$ cat src/rtl/phj_pkg.sv
// Shared types for the partition hash join datapath: packer FSM states and tag width.
package phj_pkg;

  localparam int PHJ_TAG_W = 32;

  typedef enum logic [1:0] {
    FILL       = 2'd0,
    FLUSH_WAIT = 2'd1,
    FLUSH_OUT  = 2'd2
  } packer_state_t;

endpackage

$ cat src/rtl/partition_line_packer.sv
// Packs one hash partition's tuple stream into wide lines of TUPLES_PER_LINE slots.
// Optional PACKER_STATS_EN adds wrapping input/output handshake counters.
module partition_line_packer
  import phj_pkg::*;
#(
  parameter int INPUT_SIZE      = 64,
  parameter int TUPLES_PER_LINE = 8
) (
  input  logic                                    clk,
  input  logic                                    resetn,
  output logic                                    in_ready,
  input  logic [INPUT_SIZE-1:0]                   in,
  input  logic [PHJ_TAG_W-1:0]                    in_tag,
  input  logic                                    in_valid,
  input  logic                                    flush,
  output logic                                    flush_done,
  input  logic                                    out_ready,
  output logic [INPUT_SIZE*TUPLES_PER_LINE-1:0]   out_line,
  output logic [PHJ_TAG_W*TUPLES_PER_LINE-1:0]    out_tags,
  output logic [$clog2(TUPLES_PER_LINE+1)-1:0]    out_count,
  output logic                                    out_last,
  output logic                                    out_valid,
  output logic [1:0]                              dbg_state
`ifdef PACKER_STATS_EN
  ,
  output logic [31:0]                             stat_tuples,
  output logic [31:0]                             stat_lines
`endif
);

  localparam int N   = TUPLES_PER_LINE;
  localparam int CW  = $clog2(N);
  localparam int OCW = $clog2(N + 1);
  localparam int TW  = PHJ_TAG_W;

  // Handshakes: a transfer occurs on a rising clk edge where valid && ready.
  // A producer holding valid keeps its payload stable until that transfer.
  packer_state_t          state, state_next;
  logic [CW-1:0]          fill_cnt;
  logic                   in_fire, out_fire, out_free, line_full, load_flush;
  logic [N*INPUT_SIZE-1:0] line_next;
  logic [N*TW-1:0]        tags_next;

  assign in_fire   = in_valid && in_ready;
  assign out_fire  = out_valid && out_ready;
  assign out_free  = !out_valid || out_ready;
  assign line_full = in_fire && (fill_cnt == CW'(N - 1));
  assign dbg_state = state;

  // Slot k shows buffered data if already filled, the incoming tuple if it is
  // being written now, and zero otherwise, so stale buffer contents never leak.
  for (genvar k = 0; k < N; k++) begin : g_slot
    logic [INPUT_SIZE-1:0] data_q;
    logic [TW-1:0]         tag_q;
    logic                  held, incoming;

    assign held     = CW'(k) < fill_cnt;
    assign incoming = in_fire && (fill_cnt == CW'(k));

    always_ff @(posedge clk) begin
      if (incoming) begin
        data_q <= in;
        tag_q  <= in_tag;
      end
    end

    assign line_next[k*INPUT_SIZE +: INPUT_SIZE] = held ? data_q : (incoming ? in : '0);
    assign tags_next[k*TW +: TW]                 = held ? tag_q  : (incoming ? in_tag : '0);
  end

  always_ff @(posedge clk) begin
    if (!resetn) state <= FILL;
    else         state <= state_next;
  end

  always_comb begin
    state_next = state;
    case (state)
      FILL:       if (flush)    state_next = FLUSH_WAIT;
      FLUSH_WAIT: if (out_free) state_next = FLUSH_OUT;
      FLUSH_OUT:  if (out_fire) state_next = FILL;
      default:                  state_next = FILL;
    endcase
  end

  always_comb begin
    in_ready   = 1'b0;
    load_flush = 1'b0;
    case (state)
      FILL:       in_ready   = resetn && !((fill_cnt == CW'(N - 1)) && out_valid && !out_ready);
      FLUSH_WAIT: load_flush = out_free;
      default:    ;
    endcase
  end

  always_ff @(posedge clk) begin
    if (!resetn) begin
      fill_cnt   <= '0;
      out_valid  <= 1'b0;
      out_last   <= 1'b0;
      out_count  <= '0;
      out_line   <= '0;
      out_tags   <= '0;
      flush_done <= 1'b0;
    end else begin
      flush_done <= (state == FLUSH_OUT) && out_fire;
      if (line_full) begin
        out_valid <= 1'b1;
        out_line  <= line_next;
        out_tags  <= tags_next;
        out_count <= OCW'(N);
        out_last  <= 1'b0;
        fill_cnt  <= '0;
      end else if (load_flush) begin
        out_valid <= 1'b1;
        out_line  <= line_next;
        out_tags  <= tags_next;
        out_count <= OCW'(fill_cnt);
        out_last  <= 1'b1;
        fill_cnt  <= '0;
      end else begin
        if (out_fire) out_valid <= 1'b0;
        if (in_fire)  fill_cnt  <= fill_cnt + 1'b1;
      end
    end
  end

`ifdef PACKER_STATS_EN
  always_ff @(posedge clk) begin
    if (!resetn) begin
      stat_tuples <= '0;
      stat_lines  <= '0;
    end else begin
      if (in_fire)  stat_tuples <= stat_tuples + 32'd1;
      if (out_fire) stat_lines  <= stat_lines + 32'd1;
    end
  end
`endif

endmodule

$ cat config.mk
export PLATFORM = asap7
export DESIGN_NAME = partition_line_packer
export DESIGN_NICKNAME = d
export VERILOG_FILES = /design/src/rtl/phj_pkg.sv /design/src/rtl/partition_line_packer.sv
export SDC_FILE = /design/constraint.sdc
export NUM_CORES = 2
export LEC_CHECK = 0
export ABC_AREA = 1
export ABC_CLOCK_PERIOD_IN_PS = 258
export BUFFER_PORTS_ARGS = -buffer_cell BUFx2_ASAP7_75t_R
export CORE_MARGIN = 1.2
export CORE_UTILIZATION = 46
export CORNER = BC
export DETAILED_ROUTE_END_ITERATION = 7
export PLACE_DENSITY = 0.64
export SLEW_MARGIN = 30
export SYNTH_ARGS = -nofsm -noshare
export SYNTH_HDL_FRONTEND = slang
export SYNTH_SLANG_ARGS = --single-unit
$ cat constraint.sdc
# times in ps, capacitances in fF
create_clock -name clk -period 258 [get_ports clk]
set_input_delay 25.8 -clock clk [delete_from_list [all_inputs] [get_ports clk]]
set_output_delay 25.8 -clock clk [all_outputs]
set_load 5 [all_outputs]
* After elaboration in Yosys (flattened, before gate mapping)
Cells that the tools add are included.
** Cells by class
- Add/sub/neg operators :: 1
- Multiplexer cells :: 45
- Bitwise operators :: 1
- Equality and inequality tests :: 12
- Reduce and logical (&&, ||, !) cells :: 25
- Magnitude comparators :: 7
** Operators by type and width (number)
- $mux W512 :: 2
- $mux W64 :: 15
- $mux W256 :: 2
- $mux W32 :: 15
- $logic_and A1 B1 Y1 :: 14
- $eq A3 B3 Y1 const B :: 4
- $lt A3 B3 Y1 const A :: 3
- $mux W4 :: 2
- $eq A3 B2 Y1 const B :: 2
- $lt A1 B3 Y1 const A :: 2
- $lt A2 B3 Y1 const A :: 2
- $mux W2 :: 3
- $ne A2 B2 Y1 const B :: 3
- $pmux W2 S3 :: 1
- $mux W1 :: 5
- $add A3 B1 Y3 const B :: 1
- $eq A3 B1 Y1 const B :: 1
- $logic_not A1 Y1 :: 3
- $logic_not A3 Y1 :: 1
- $reduce_and A3 Y1 :: 1
- $reduce_bool A3 Y1 :: 1
- $reduce_or A3 Y1 :: 1
- $eq A2 B1 Y1 const B :: 1
- $eq A2 B2 Y1 const B :: 1
- other kinds (5) :: 5
** Word-level totals
- Bits in registers :: 1452

* Depth between registers and ports, before layout
- Word-level depth :: 12
- Mapped depth :: 13
- Gate-level depth less buffers :: 8

* Worst setup path before layout
No wires, ideal clock.
- Path kind :: register to register
- Start :: reg state[0], in the netlist dbg_state[0]
- End :: reg out_line[63]
- Path slack :: 1.9 ps
- Setup time :: 15.4 ps
- Stages on the path, launching flop included :: 13
- Path buffers :: 4
- Data arrival time :: 240.7 ps
- Cells stage by stage :: DFFHQNx1 INVx1 NAND2x1 NOR2x2 INVx2 NAND2x1 BUFx3 INVx3 BUFx3 BUFx4f BUFx4f NOR2x1 NOR2x1
** Between the ends
- Word-level cells in the longest chain between the ends :: 8
- Elaborated cells on any way between the ends :: 12
- Those cells by class :: eq/ne: 1; mux: 6; reduce/logical: 5
** RTL lines
- from (decl) :: line partition_line_packer.sv:38 : packer_state_t state, state_next;
- from (signal assigned) :: line partition_line_packer.sv:73 : else state <= state_next;
- $logic_not A2 Y1 :: line partition_line_packer.sv:89 : case (state)
- $mux W1 :: line partition_line_packer.sv:89
- $logic_and A1 B1 Y1 :: line partition_line_packer.sv:44 : assign in_fire = in_valid && in_ready;
- $logic_and A1 B1 Y1 :: line partition_line_packer.sv:58 : assign incoming = in_fire && (fill_cnt == CW'(k));
- $mux W64 (2 in a row) :: line partition_line_packer.sv:67 : assign line_next[k*INPUT_SIZE +: INPUT_SIZE] = held ? data_q : (incoming ? in : '0);
- $mux W512 :: line partition_line_packer.sv:114 : end else if (load_flush) begin
- $mux W512 :: line partition_line_packer.sv:107 : if (line_full) begin
- to (signal assigned) :: line partition_line_packer.sv:109 : out_line <= line_next;
- to (signal assigned) :: line partition_line_packer.sv:116 : out_line <= line_next;
- to (decl) :: line partition_line_packer.sv:18 : output logic [INPUT_SIZE*TUPLES_PER_LINE-1:0] out_line,
Parallel ways exist; a longest one is shown, timed or not. The select of a mux whose other input is x is not followed.
A chain may end at the register's enable or synchronous reset.

* Worst setup path after layout
- Start :: reg fill_cnt[2]
- End :: reg out_tags[21]
** Between the ends
- Word-level cells in the longest chain between the ends :: 12
- Elaborated cells on any way between the ends :: 16
- Those cells by class :: order compare: 1; eq/ne: 1; mux: 5; reduce/logical: 9
** RTL lines
- from (decl) :: line partition_line_packer.sv:39 : logic [CW-1:0] fill_cnt;
- from (signal assigned) :: line partition_line_packer.sv:123 : if (in_fire) fill_cnt <= fill_cnt + 1'b1;
- $eq A3 B3 Y1 :: line partition_line_packer.sv:47, partition_line_packer.sv:90
- $logic_and A1 B1 Y1 (2 in a row) :: line partition_line_packer.sv:90 : FILL: in_ready = resetn && !((fill_cnt == CW'(N - 1)) && out_valid && !out_ready);
- $logic_not A1 Y1 :: line partition_line_packer.sv:90
- $logic_and A1 B1 Y1 :: line partition_line_packer.sv:90
- $mux W1 :: line partition_line_packer.sv:89
- $logic_and A1 B1 Y1 :: line partition_line_packer.sv:44
- $logic_and A1 B1 Y1 :: line partition_line_packer.sv:58
- $mux W32 (2 in a row) :: line partition_line_packer.sv:68 : assign tags_next[k*TW +: TW] = held ? tag_q : (incoming ? in_tag : '0);
- $mux W256 :: line partition_line_packer.sv:114
- $mux W256 :: line partition_line_packer.sv:107
- to (signal assigned) :: line partition_line_packer.sv:110 : out_tags <= tags_next;
- to (signal assigned) :: line partition_line_packer.sv:117 : out_tags <= tags_next;
- to (decl) :: line partition_line_packer.sv:19 : output logic [PHJ_TAG_W*TUPLES_PER_LINE-1:0] out_tags,
Parallel ways exist; a longest one is shown, timed or not. The select of a mux whose other input is x is not followed.

==> run metrics <==
Primary FF master, synth=DFFHQNx1; Slew @ Worst Pin=215 ps; CTS Buffer Depth=3; Worst Clk Skew=8.41 ps; area taken by multi-input logic gates=436 um2; Final #Nets=9123; max-capacitance violation count=0; Crit path largest cell delay=54 ps; most frequent cells after synthesis=NOR2x1 (1968), DFFHQNx1 (1452), INVx1 (1417); highest clock rate=3.85 GHz; cell with the most instances after synthesis=NOR2x1; post-route worst setup slack=-1.81 ps; failing checks=setup timing; Rows=168; largest net degree at the start of global routing=97; Iteration-0 DRC Markers=1394; Worst setup SP type=register; most used cell, CP=NOR2x1; WL final=26.7 mm; Worst Path Arrival=333 ps; CORE AREA=2070 um2; Worst VDD drop=11.4 mV; Worst path slowest cell=DFFHQNx3; share of cells above drive strength 1=0.212; # diodes=0; post-detailed-placement half-perimeter wirelength=19.1 mm; Synth Net Count=7885; syn_area_per_cell=0.123 um2; fin crit period=260 ps; yosys warns=1; WL M4=3.61 mm; Final Hold Vio Count=0; I/O Pins=879; Die Span X=48.1 um; crit path kind=register to register; drt wl/cell=2.81 um; final setup violation count=4; dominant cell type by area after synthesis=DFFHQNx1; Via-to-Cell Ratio=7.28; length of routed M3 wiring=11.5 mm; critical path peak fanout=49; Cell variety after synth=26; H-tree depth=3; via count=69200; CTS tree=done; Buf/Inv on CP=2; pre-CTS setup slack=6.88 ps; Tot GR Track Use=0.134; Critical Path End Type=register; starting density of the core=0.464; vias in the first global route=59000; DRC=0; Synth Instances=7784; Layout area overhead=16.5%; register area=423 um2; clock latency on the worst-skew pair=80 ps; DRT M2 WL=10.8 mm; Rel. slew slack=0.327; die area=2310 um2; clock-pin transition on the worst setup and hold timing paths=13 ps; crit share post-route=1.01; Power Dens Cells=19900 nW/um2; GRT overflow=0; Lkg Pwr=714 nW; routability congestion estimate from global placement=0.599; register bit total from synthesis=1452; Synth Cell Area=960 um2; total clock sinks=1452; Yosys top cell area share=0.441; Final Max Tran Viols=0; worst min-delay path category=input port to register; register area share after synthesis=0.441; final setup TNS=-5.45 ps; IO Port Bufs=878; asr flop ratio synth=0; CTS Buf Count=77; # fillers=10800; Area contributors post-synth=DFFHQNx1 (44%), NOR2x1 (18%), OAI21x1 (11%), INVx1 (6.5%), AO21x1 (6.2%); worst path required time=331 ps; die height=48.1 um; DRT Pass-1 Iters=4; register-to-register setup slack=-2 ps; global-route wire length before repair=37.8 mm; clk root buf=BUFx16f; status=finished with violations; RSZ-0062 raised after global routing=true; ordered cell list for the critical path=NOR2x2 -> NAND2x1 -> OR4x2 -> NAND2x2 -> INVx11 -> BUFx24 -> NOR2x1 -> NOR2x1; antenna viol nets, final=0; Min Hold Slack=17.5 ps; CP top delay family=simple AND/OR/NAND/NOR gates
-- tightest hold or removal path: stages --
cell     delay, ps
BUFx2           10
BUFx2           12
BUFx2           16
INVx1           22
OAI21x1          9
NOR2x1           6
NOR2x1           7
-- stage by stage --
stage	cells	instance area, um2	util	power, W
2_1_floorplan	7784	960	-	0.0136
3_3_place_gp	8902	1040	0.503	0.0145
3_5_place_dp	8902	1040	0.503	0.0146
4_1_cts	9494	1120	0.539	0.0223
5_1_grt	9504	1120	0.541	0.0227
6_report	9504	1120	0.541	0.0223
-- placed cells by master, fill, tap and decap left out, types with 3 or more instances in the layout --
cell type  count
INVx6          3
INVx3         10
NOR2x1      1964
NAND3x1       95
BUFx12f        9
BUFx2       1343
NAND2x1      297
INVx1       1414
BUFx4f        21
INVx8          5
NAND3x2        6
AND2x2        46
BUFx6f       149
BUFx3        197
AOI21x1       97
OAI21x1      913
OA21x2         3
BUFx24        78
AO21x1       675
AOI22x1      246
DFFHQNx1    1450
BUFx12        15
AND3x1         6
BUFx16f       12
NOR2x2         5
-- area by class of cell --
cell class	count	share of cell area
clock buffers	124	0.0359
clock inverters	16	0.00150
inverters	1420	0.0558
multi-input cells	4369	0.389
flip-flops and latches	1452	0.379
well taps	421	0.0110
repair buffers	1702	0.128
-- flip-flops by register name (all words and copies together) (netlist names) --
register,flops
dbg_state,2
fill_cnt,3
flush_done,1
g_slot.data_q,448
g_slot.tag_q,224
out_count,4
out_last,1
out_line,512
out_tags,256
out_valid,1
-- per-layer routing --
layer / vias to the layer above / share of wire / global-route usage
M1: 26200 / - / -
M4: 713 / 0.14 / 0.0453
M3: 4224 / 0.43 / 0.241
M6: 0 / 0.000075 / 0
M5: 4 / 0.030 / 0.0267
M2: 38000 / 0.40 / 0.346
M7: - / 0 / 0
-- power by group --
group          switching, W  total, W  leakage [nW]  internal [W]
Sequential         0.000342    0.0102           226       0.00987
Combinational       0.00273   0.00430           446       0.00157
Clock               0.00315   0.00777          42.0       0.00462
-- what timing repair did --
item | in CTS | in global routing
hold endpoints to repair | 987 | 0
setup endpoints to repair | 1 | 211
gates cloned | 0 | 3
hold buffers | 451 | 0
gates resized for setup | 1 | 27
pin swaps | 0 | 10
setup buffers | 1 | 6
-- path summary, 6_finish.rpt --
kind                            cells past startpoint                           start                    endpoint
worst max register to register                      8        fill_cnt[2]$_SDFFE_PP0P_   out_tags[21]$_SDFFE_PN0P_
worst min-delay path                                7                          in[14]  out_line[398]$_SDFFE_PN0P_
worst min register to register                      3  g_slot[1].data_q[25]$_DFFE_PP_   out_line[89]$_SDFFE_PN0P_
worst max-delay path                                8        fill_cnt[2]$_SDFFE_PP0P_   out_tags[21]$_SDFFE_PN0P_
-- cell families (layout without fill, tap and decap cells) --
logic type	Yosys count	count (layout)	synth area share
AOI/OAI and AO/OA	1940	1940	0.223
xor gates and xnor gates	2	2	0.000334
buffers and inverters	1963	3262	0.107
DFF	1452	1452	0.441
and+or+nand+nor	2427	2427	0.229
Power figures use the tool's default switching activity.
